<file path="config.mk">
export PLATFORM = ihp-sg13g2
export DESIGN_NAME = arb3_rr
export DESIGN_NICKNAME = d
export VERILOG_FILES = /design/src/rtl/arb3_rr_pkg.sv /design/src/rtl/arb3_rr_pick.sv /design/src/rtl/arb3_rr.sv
export SDC_FILE = /design/constraint.sdc
export NUM_CORES = 1
export LEC_CHECK = 0
export BUFFER_PORTS_ARGS = -buffer_cell sg13g2_buf_2
export CAP_MARGIN = 5
export CORE_AREA = 20 20 83 86
export CTS_BUF_LIST = sg13g2_buf_4
export CTS_CLUSTER_DIAMETER = 60
export DETAILED_ROUTE_END_ITERATION = 16
export DIE_AREA = 0 0 103 106
export HOLD_SLACK_MARGIN = 0.08
export PLACE_DENSITY = 0.7
export SKIP_CTS_REPAIR_TIMING = 1
export SLEW_MARGIN = 20
export SYNTH_ARGS = -nofsm -noshare
export SYNTH_HDL_FRONTEND = slang
export SYNTH_HIERARCHICAL = 1
export SYNTH_SLANG_ARGS = --single-unit
</file>
<file path="constraint.sdc">
create_clock -name C -period 2.2 [get_ports C]
set_input_delay 0.44 -clock C [delete_from_list [all_inputs] [get_ports C]]
set_output_delay 0.44 -clock C [all_outputs]
set_load 0.01 [all_outputs]
</file>
<file path="src/rtl/arb3_rr_pkg.sv">
// Shared definitions for the three-requester round-robin arbiter.
package arb3_rr_pkg;

  // Arbiter control state: no owner, or one requester holds the grant
  typedef enum logic {
    ST_IDLE = 1'b0,
    ST_OWN  = 1'b1
  } state_e;

  // Width of the hold counter
  localparam int HCNT_W = 8;

  // Next index in the 0 -> 1 -> 2 -> 0 rotation (3 folds back to 0)
  function automatic logic [1:0] ptr_inc(input logic [1:0] p);
    return (p >= 2'd2) ? 2'd0 : p + 2'd1;
  endfunction

endpackage

</file>
<file path="src/rtl/arb3_rr_pick.sv">
// Combinational rotating-priority pick among three requesters.
// Each win term ANDs a requester's eligibility with the inverted
// eligibility of every requester ahead of it in the current rotation.
module arb3_rr_pick
  import arb3_rr_pkg::*;
(
  input  logic [2:0] req,
  input  logic [1:0] ptr,
  input  logic [2:0] excl,
  output logic [2:0] win,
  output logic [1:0] wid
);

  logic [2:0] elig;

  assign elig = req & ~excl;

  // Select the rotation that starts at ptr; ptr==3 behaves as 0
  always_comb begin
    win = 3'b000;
    case (ptr)
      2'd1: begin
        win[1] = elig[1];
        win[2] = elig[2] & ~elig[1];
        win[0] = elig[0] & ~elig[1] & ~elig[2];
      end
      2'd2: begin
        win[2] = elig[2];
        win[0] = elig[0] & ~elig[2];
        win[1] = elig[1] & ~elig[2] & ~elig[0];
      end
      default: begin
        win[0] = elig[0];
        win[1] = elig[1] & ~elig[0];
        win[2] = elig[2] & ~elig[0] & ~elig[1];
      end
    endcase
  end

  // Encode the one-hot winner as an index; 0 when nobody wins
  always_comb begin
    wid = 2'd0;
    if (win[1]) wid = 2'd1;
    if (win[2]) wid = 2'd2;
  end

endmodule

</file>
<file path="src/rtl/arb3_rr.sv">
// Three-requester round-robin arbiter with registered one-hot grant and
// a bounded hold time while other requesters are waiting.
module arb3_rr
  import arb3_rr_pkg::*;
#(
  parameter int MAX_HOLD = 16,
  parameter int INIT_PTR = 0
) (
  input  logic       C,
  input  logic       R,
  input  logic       CE,
  input  logic [2:0] REQ,
  output logic [2:0] GNT,
  output logic [1:0] GID,
  output logic       BUSY
);

  localparam bit PREEMPT_EN = (MAX_HOLD != 0);
  localparam logic [HCNT_W-1:0] HOLD_LAST =
    (MAX_HOLD == 0) ? '0 : HCNT_W'(MAX_HOLD - 1);
  localparam logic [1:0] PTR_RST =
    (INIT_PTR >= 1 && INIT_PTR <= 2) ? 2'(INIT_PTR) : 2'd0;

  state_e            state_q, state_d;
  logic [1:0]        ptr_q, ptr_d;
  logic [HCNT_W-1:0] hcnt_q, hcnt_d;
  logic [2:0]        gnt_q, gnt_d;
  logic [1:0]        gid_q, gid_d;

  logic [1:0]        pick_ptr;
  logic [2:0]        pick_excl;
  logic [2:0]        win;
  logic [1:0]        wid;
  logic              own_req;
  logic              others;

  assign own_req = |(REQ & gnt_q);
  assign others  = |(REQ & ~gnt_q);

  // While owning, both release and preemption re-pick from the owner's
  // successor with the owner masked, so one picker serves every case
  always_comb begin
    pick_ptr  = ptr_q;
    pick_excl = 3'b000;
    if (state_q == ST_OWN) begin
      pick_ptr  = ptr_inc(gid_q);
      pick_excl = gnt_q;
    end
  end

  arb3_rr_pick u_pick (
    .req  (REQ),
    .ptr  (pick_ptr),
    .excl (pick_excl),
    .win  (win),
    .wid  (wid)
  );

  // Next-state logic: everything holds unless CE is high
  always_comb begin
    state_d = state_q;
    ptr_d   = ptr_q;
    hcnt_d  = hcnt_q;
    gnt_d   = gnt_q;
    gid_d   = gid_q;
    if (CE) begin
      case (state_q)
        ST_IDLE: begin
          if (|REQ) begin
            gnt_d   = win;
            gid_d   = wid;
            hcnt_d  = '0;
            state_d = ST_OWN;
          end
        end
        default: begin
          if (!own_req) begin
            // Release wins over a coincident preemption
            ptr_d  = ptr_inc(gid_q);
            hcnt_d = '0;
            if (|win) begin
              gnt_d = win;
              gid_d = wid;
            end else begin
              gnt_d   = 3'b000;
              gid_d   = 2'd0;
              state_d = ST_IDLE;
            end
          end else if (PREEMPT_EN && others && (hcnt_q == HOLD_LAST)) begin
            ptr_d  = ptr_inc(gid_q);
            gnt_d  = win;
            gid_d  = wid;
            hcnt_d = '0;
          end else if (PREEMPT_EN && others) begin
            hcnt_d = (hcnt_q == HOLD_LAST) ? hcnt_q : hcnt_q + HCNT_W'(1);
          end else begin
            // A lone owner never accumulates hold time
            hcnt_d = '0;
          end
        end
      endcase
    end
  end

  // State registers; reset overrides CE
  always_ff @(posedge C) begin
    if (R) begin
      state_q <= ST_IDLE;
      ptr_q   <= PTR_RST;
      hcnt_q  <= '0;
      gnt_q   <= 3'b000;
      gid_q   <= 2'd0;
    end else begin
      state_q <= state_d;
      ptr_q   <= ptr_d;
      hcnt_q  <= hcnt_d;
      gnt_q   <= gnt_d;
      gid_q   <= gid_d;
    end
  end

  assign GNT  = gnt_q;
  assign GID  = gid_q;
  assign BUSY = |gnt_q;

endmodule

</file>
Yosys cells after proc, flatten, opt, wreduce, memory -nomap -nowiden
Cells that the tools add are included.
- $add $sub $neg: 2
- order comparisons: 1
- equality and inequality tests: 6
- mux-type cells: 28
- bitwise operators: 17
- reduce and logical (&&, ||, !) cells: 10
- operators with widths (kind ; number):
    8-bit two-way mux ; 6
    2-bit two-way mux ; 10
    3-bit two-way mux ; 6
    3-bit OR reduction ; 5
    1-bit bitwise AND ; 9
    3-bit bitwise AND ; 3
    3-bit AND reduction ; 3
    8-bit by 1-bit adder with 8-bit output, second input constant ; 1
    8-bit by 4-bit equality test with 1-bit output, second input constant ; 1
    3-bit inverter ; 2
    3-bit one-hot mux with 2 select lines ; 1
    1-bit two-way mux ; 5
    5-bit by 4-bit != test with 1-bit output, second input constant ; 1
    3-bit by 2-bit != test with 1-bit output, second input constant ; 1
    1-bit inverter ; 3
    2-bit by 1-bit adder with 2-bit output, second input constant ; 1
    2-bit by 1-bit equality test with 1-bit output, second input constant ; 1
    2-bit equality test, second input constant ; 1
    2-bit greater-or-equal comparator, second input constant ; 1
    2-bit by 1-bit != test with 1-bit output, second input constant ; 1
    2-bit nonzero test ; 1
    1-bit logical AND ; 1
- register bits after elaboration: 16
- input bits: 6
- output and inout bits: 6
- logic and storage cells: 69

Logic depth before layout (Yosys ltp)
Gate-level depths: netlist (run 1).
- word-level depth: 12
- gate-level depth with buffers: 11
- gate-level depth less buffers: 10

Modules after synthesis
The synthesis (run 1) kept the hierarchy.
- by module, submodules not included (module ; instances ; cells an instance ; area each (um^2) ; seq. area each (um^2)):
    arb3_rr ; 1 ; 117 ; 1825.1 ; 783.8
    arb3_rr_pick ; 1 ; 16 ; 145.2 ; 0.0

Least setup slack after synthesis (run 1)
OpenSTA, ideal clock, no wires.
- path type: register to register
- from: reg state_q
- to: reg gid_q[0] (netlist: GID[0])
- setup time: 0.126 ns
- data arrival time: 1.174 ns
- required time: 2.074 ns
- setup slack: 0.900 ns
- stages on the path, launching flop included: 12
- path buffers: 1
- period minus slack after synthesis: 1.300 ns
- cells stage by stage: dfrbpq_1 -> inv_1 -> nor3_1 -> a21o_1 -> nor2b_2 -> nor2_1 -> o21ai_1 -> buf_1 -> nor4_1 -> a21oi_1 -> nand3b_1 -> a21oi_1
- elaborated cells on any way between the ends: 30
- those cells by class: eq/ne (3); mux (10); bitwise (14); reduce/logical (3)
- RTL lines (element ; RTL line ; RTL):
    from (decl) ; arb3_rr.sv:24 ; state_e state_q, state_d;
    from (signal assigned) ; arb3_rr.sv:114 ; state_q <= state_d;
    2-bit two-way mux * ; arb3_rr.sv:45 ; if (state_q == ST_OWN) begin
    via pick_ptr[0] ; arb3_rr.sv:30 ; logic [1:0] pick_ptr;
    2-bit equality test / 2-bit by 1-bit equality test with 1-bit output (equally long branches) ; arb3_rr_pick.sv:21 ; case (ptr)
    3-bit one-hot mux with 2 select lines * ; arb3_rr_pick.sv:21 ;
    via win[2] ; arb3_rr.sv:32 ; logic [2:0] win;
    3-bit OR reduction / 2-bit two-way mux (equally long branches) ; arb3_rr.sv:81, arb3_rr_pick.sv:44 ;
    2-bit two-way mux, on equally long branches ; arb3_rr.sv:81, arb3_rr.sv:89 ;
    2-bit two-way mux ; arb3_rr.sv:77 ; if (!own_req) begin
    2-bit two-way mux * ; arb3_rr.sv:67 ; case (state_q)
    to (signal assigned) ; arb3_rr.sv:118 ; gid_q <= gid_d;
    to (decl) ; arb3_rr.sv:28 ; logic [1:0] gid_q, gid_d;
Mark *: on every way through the listed nets, which the timed path passes. The rest lies on a longest branch. The select of a mux whose other input is x is not followed.
A chain may end at the register's enable or synchronous reset.

Worst setup path after layout (run 1)
- from: reg state_q
- to: reg gid_q[0] (netlist: GID[0])
- elaborated cells on any way between the ends: 30
- those cells by class: eq/ne (3); mux (10); bitwise (14); reduce/logical (3)
- RTL lines (element ; RTL line ; RTL):
    2-bit two-way mux * ; arb3_rr.sv:45 ;
    via pick_ptr[0] ; arb3_rr.sv:30 ;
    2-bit equality test / 2-bit by 1-bit equality test with 1-bit output (equally long branches) ; arb3_rr_pick.sv:21 ;
    3-bit one-hot mux with 2 select lines * ; arb3_rr_pick.sv:21 ;
    via win[0] ; arb3_rr.sv:32 ;
    3-bit OR reduction * ; arb3_rr.sv:81 ; if (|win) begin
    2-bit two-way mux * ; arb3_rr.sv:81 ;
    2-bit two-way mux * ; arb3_rr.sv:77 ;
    2-bit two-way mux * ; arb3_rr.sv:67 ;
Marks and branches as above.

==> impl_metrics.csv, run 1 <==
group,metric,value,unit
status,status,"complete, no violations",
routing,dr.pass1.iters,4,
floorplanning,die-area,10900,um2
yosys,synth_ff_type,"dfrbpq_1",
worst_setup_path,crit_buf_inv,1,
power_and_ir_drop,peakVddDrop,2.14,mV
grt,grt-ovfl-total,0,
cells_and_area,drive_gt1_share,14.8,%
grt,grt_pass1_vias,990,
clock_network,clock_latency,0.18,ns
power_and_ir_drop,leakagePower,104,nW
power_and_ir_drop,power_density,284,nW/um2
routing,via_per_inst,5.85,
routing,dr.first_iter.drc_count,30,
clock_network,cts_buffer_depth,2,
routing,wirelength,3310,um
floorplanning,die_w,103,um
routing,drc,0,
yosys,synth_seq_area_share,39.8,%
routing,antenna_left,0,
floorplanning,ioPinCount,12,
yosys,ys_top_cells_by_count,"16 x dfrbpq_1, 13 x nor2b_1, 12 x a21oi_1",
yosys,netlist_area,1970,um2
cells_and_area,fillers,215,
worst_setup_path,cp-end-kind,"flip-flop",
worst_setup_path,crit_arrival,1.60,ns
clock_network,clockRootBuffer,"buf_4",
timing,rsz0062_at_grt,"no",
floorplanning,die_y,106,um
yosys,yosys.area.top_type,"dfrbpq_1",
yosys,yosys.cell_count.top_type,"dfrbpq_1",
worst_setup_path,cp.depth,10,
floorplanning,initial_utilization,52.2,%
clock_network,cts_tree,"done",
power_and_ir_drop,power,0.000631,W
timing,worst_slack,0.657,ns
place,dp_hpwl,2520,um
timing,max_slew_margin,92.9,%
yosys,yosys_register_bits,16,
place,gp_congestion,0.499,
floorplanning,rows,16,
yosys,synth.distinct_cells,31,
clock_network,clock_sinks,16,
timing,post-route-period-util,70.1,%
worst_setup_path,worst_setup_path_start_kind,"flip-flop",
clock_network,h-tree-depth,2,
grt,grt_max_degree,9,
place,pre_cts_ws,0.690,ns
cells_and_area,syn_to_final_growth,12.7,%
hold_path,min_path_type,"reg -> reg",
place,port-buffer-count,11,
timing,worst_slew_pin_slew,0.178,ns
floorplanning,coreArea,3770,um2
worst_setup_path,timing.rr.start,"state_q",
timing,skew,0.00359,ns
grt,grt_pass1_wl,5690,um
worst_setup_path,max_stage_delay,0.26,ns
hold_path,hold-path-endpoint,"GID[1]",
grt,antenna_found_initial,0,
timing,drv_fanout,0,
worst_setup_path,rrSetupSlack,0.66,ns
worst_setup_path,crit_chain,"inv_1 > nor3_1 > a21o_1 > nor2b_1 > or2_1 > a221oi_1 > nor4_1 > a21oi_1 > nand3b_1 > a21oi_1",
routing,vias,948,
yosys,syn_inst,133,
yosys,syn_avg_cell_area,14.8,um2
timing,timing.fmax,648,MHz
timing,period_minus_slack,1.54,ns
worst_setup_path,reg2reg_to,"GID[0]",
clock_network,cts.reportedPaths.clkPinSlew,0.04,ns
grt,grt_util_all_layers,4.80,%
cells_and_area,finalCoreUtilization,58.8,%
hold_path,min_delay_path_depth,2,
cells_and_area,nets,170,
yosys,yosys_warnings,4,
routing,wl_per_cell,20.5,um
timing,hold_viol,0,
yosys,synth_top_area_share,39.8,%
yosys,synth_area_leaders,"dfrbpq_1 40%, nor2b_1 6.0%, a21oi_1 5.5%",
hold_path,hold_path_startpoint,"GID[1]",
timing,final_max_slew_viol_count,0,
worst_setup_path,critPathMaxFanout,6,
worst_setup_path,cp_top_family,"compound AO/OA/AOI/OAI gates",
floorplanning,tap_cells,0,
worst_setup_path,rr_worst_depth,10,
cells_and_area,n_antenna_cell,0,
worst_setup_path,cp_slowest_cell,"dfrbpq_1",
clock_network,cts_buffers,5,
worst_setup_path,critical_path.most_common_cell,"a21oi_1",
worst_setup_path,path_class,"reg -> reg",
timing,fin_setup_tns,0,ns
worst_setup_path,crit_required,2.26,ns
timing,hold_ws,0.364,ns
run,cap_violations,0,
timing,finalSetupViolations,0,
[cells by family (layout without fill, tap and decap cells)]
group / after synthesis / in the layout / synth area share, %
AOI/OAI and AO/OA: 29 / 29 / 15.1
buffers and inverters: 11 / 25 / 4.42
DFF: 16 / 16 / 39.8
muxes: 6 / 6 / 5.53
other: 1 / 16 / 0.368
and+or+nand+nor: 70 / 70 / 34.8
[cell usage in the layout (no fill, tap or decap), types with 3 or more instances in the layout]
cell type / Yosys / layout
dfrbpq_1: 16 / 16
tiehi: 1 / 16
nor2b_1: 13 / 13
a21oi_1: 12 / 12
buf_2: 0 / 11
and2_1: 8 / 8
nor2_1: 7 / 7
nand2_1: 7 / 7
or3_1: 6 / 6
mux2_1: 6 / 6
nand2b_1: 6 / 6
a22oi_1: 6 / 6
o21ai_1: 6 / 6
inv_1: 5 / 5
buf_4: 0 / 5
nor3_1: 4 / 4
buf_1: 5 / 4
nand3_1: 3 / 3
nand3b_1: 3 / 3
[flip-flops by register name (all words and copies together) (netlist names)]
name,cells
state_q,1
ptr_q,2
GNT,3
hcnt_q,8
GID,2
[power by group]
| group | switching (W) | internal (W) |
|---|---|---|
| Clock | 0.0000668 | 0.0000832 |
| Combinational | 0.0000381 | 0.0000326 |
| Sequential | 0.00000670 | 0.000404 |
| Total | 0.000112 | 0.000519 |
[worst reg2reg max path: cells and delay by family (launching register included)]
kind	cells	stage delay (ns)
AOI/OAI and AO/OA	4	0.52
and+or+nand+nor	5	0.51
DFF	1	0.26
buffers and inverters	1	0.14
[metrics by stage]
stage / instance area (um2) / cells
after floorplan: 2080 / 148
after global placement: 2150 / 157
after detailed placement: 2150 / 157
after CTS: 2220 / 162
after global routing: 2220 / 162
final: 2220 / 162
[final cells by class]
type	count	area [um2]	share of cell area, %
multi-input cells	105	1090	49.2
repair buffers	15	129	5.80
inverters	5	27.2	1.23
clock buffers	5	72.6	3.27
flip-flops and latches	16	784	35.3
tie cells	16	116	5.23
[worst max-delay path by stage]
stage / from / to / slack (ns)
6_report: state_q / GID[0] / 0.66
5_1_grt: state_q / GID[1] / 0.44
4_1_cts: state_q / GID[0] / 0.67
3_5_place_dp: state_q / GID[0] / 0.69
3_3_place_gp: state_q / GID[1] / 0.72
2_1_floorplan: state_q / GID[0] / 0.90
[per-layer routing]
metal   routed length, um  vias up  GRT usage (%)
Metal1                  -      520              -
Metal2               1660      418           11.8
Metal3               1590       10           7.93
Metal4                 68        0              0
Metal5                  0        -              0
No activity file was read; power rests on OpenSTA's default activity.
==> inputs of run 2 (changes only) <==
Clock period 2.2 ns to 1.6 ns, I/O delays scaled along.
==> run 2 against run 1 <==
Die area did not move. Sequential share of layout area down 0.14 points. Non-clock buffer count increased by 1. Largest cell class unchanged.
==> impl_metrics.csv, run 2 (same netlist as run 1, synthesis figures left out) <==
group,metric,value,unit
status,status,"complete, no violations",
routing,wirelength,3510,um
place,port-buffer-count,11,
grt,grt-ovfl-total,0,
grt,grt_pass1_wl,5800,um
timing,hold_viol,0,
timing,fin_setup_tns,0,ns
floorplanning,die_w,103,um
worst_setup_path,max_stage_delay,0.26,ns
timing,period_minus_slack,1.45,ns
worst_setup_path,cp_slowest_cell,"dfrbpq_1",
floorplanning,ioPinCount,12,
routing,wl_per_cell,21.5,um
worst_setup_path,worst_setup_path_start_kind,"flip-flop",
cells_and_area,nets,171,
power_and_ir_drop,intPower,0.000715,W
clock_network,cts_tree,"done",
timing,skew,0.00357,ns
power_and_ir_drop,peakVddDrop,3.35,mV
cells_and_area,fillers,224,
worst_setup_path,critical_path.most_common_cell,"a21oi_1",
timing,max_slew_margin,93.0,%
clock_network,cts_buffer_depth,2,
worst_setup_path,crit_chain,"inv_2 > nor3_1 > a21o_1 > nor2b_1 > or2_1 > a221oi_1 > nor4_1 > a21oi_1 > nand3b_1 > a21oi_1",
cells_and_area,drive_gt1_share,15.3,%
floorplanning,tap_cells,0,
timing,post-route-period-util,90.4,%
clock_network,cts_buffers,5,
timing,timing.fmax,691,MHz
cells_and_area,multi_input_area,1090,um2
timing,drv_fanout,0,
cells_and_area,final_cell_mix,"16 x dfrbpq_1, 16 x tiehi, 13 x nor2b_1, 12 x a21oi_1, 11 x buf_2",
timing,rsz0062_at_grt,"no",
routing,via_per_inst,5.90,
grt,grt_util_all_layers,4.90,%
clock_network,h-tree-depth,2,
routing,antenna_left,0,
place,postPlaceCellArea,2150,um2
grt,antenna_found_initial,0,
cells_and_area,final_area,2230,um2
cells_and_area,seqCellArea,784,um2
worst_setup_path,critPathMaxFanout,6,
worst_setup_path,crit_required,1.66,ns
power_and_ir_drop,pwr-share-clk,23.9,%
place,gp_congestion,0.503,
floorplanning,die-area,10900,um2
worst_setup_path,path_class,"reg -> reg",
run,cap_violations,0,
cells_and_area,top_register,"hcnt_q",
cells_and_area,n_antenna_cell,0,
grt,gr-max-usage-layer,"Metal2",
floorplanning,rows,16,
routing,vias,961,
timing,finalSetupViolations,0,
hold_path,min_path_type,"in -> reg",
power_and_ir_drop,power_frac_comb,11.5,%
power_and_ir_drop,power.switching,0.000157,W
place,dp_hpwl,2640,um
clock_network,clock_sinks,16,
power_and_ir_drop,power_density,391,nW/um2
routing,drc,0,
cells_and_area,syn_to_final_growth,13.2,%
grt,metal4_usage,0,%
cells_and_area,finalCoreUtilization,59.1,%
power_and_ir_drop,p_seq_share,64.6,%
clock_network,clock_latency,0.18,ns
routing,dr.pass1.iters,4,
grt,grt_use_metal3,7.37,%
routing,dr.first_iter.drc_count,66,
clock_network,cts.reportedPaths.clkPinSlew,0.04,ns
clock_network,clockRootBuffer,"buf_4",
grt,gr-usage-metal2,13.1,%
floorplanning,coreArea,3770,um2
power_and_ir_drop,leakagePower,101,nW
worst_setup_path,crit_arrival,1.51,ns
timing,final_max_slew_viol_count,0,
grt,grt_max_degree,9,
cells_and_area,largest_reg_flops,8,
floorplanning,die_y,106,um
grt,grt_pass1_vias,981,
timing,worst_slew_pin_slew,0.175,ns
worst_setup_path,cp-end-kind,"flip-flop",
floorplanning,initial_utilization,52.2,%
power_and_ir_drop,p_sw_share,18.0,%
[run 2: area by class of cell]
cell class,count,share of cell area [%]
clock buffer,5,3.25
inverter,5,1.30
multi-input combinational,105,49.0
sequential,16,35.2
tie,16,5.21
timing repair buffer,16,6.10
[run 2: metal layers]
| layer | routed length, um | share of wire (%) | vias to the layer above |
|---|---|---|---|
| Metal1 | - | - | 522 |
| Metal2 | 1870 | 53 | 427 |
| Metal3 | 1580 | 45 | 12 |
| Metal4 | 58 | 1.7 | 0 |
| Metal5 | 0 | 0 | - |
[run 2: power by group through the flow]
stage	combinational [W]	sequential [W]	clock [W]
after global routing	0.000111	0.000565	0.000233
after floorplan	0.0000690	0.000568	0
after detailed placement	0.0000969	0.000569	0
final	0.0000999	0.000564	0.000208
after CTS	0.0000975	0.000563	0.000215
after global placement	0.0000947	0.000569	0
[run 2: critical path: cells and delay by family (launching register included)]
family          cells  cell delay, ns
compound gates      4            0.48
simple gates        5            0.49
buf+inv             1            0.09
flops               1            0.26
[run 2: metrics by stage]
step / hold WS (ns) / power (W) / setup WS [ns] / cells
floorplan: 0.315 / 0.000637 / 0.300 / 148
global placement: 0.342 / 0.000664 / 0.175 / 157
global route: 0.354 / 0.000908 / 0.0126 / 163
detailed placement: 0.352 / 0.000666 / 0.120 / 157
finish: 0.358 / 0.000872 / 0.154 / 163
CTS: 0.348 / 0.000876 / 0.102 / 162
[run 2: path summary, 6_finish.rpt]
| check | from | endpoint | slack, ns | cells after the start |
|---|---|---|---|---|
| setup / recovery | state_q | GID[1] | 0.15 | 10 |
| hold / removal | CE | hcnt_q[1] | 0.36 | 3 |
| setup reg to reg | state_q | GID[1] | 0.15 | 10 |
| hold reg to reg | hcnt_q[1] | hcnt_q[1] | 0.37 | 2 |
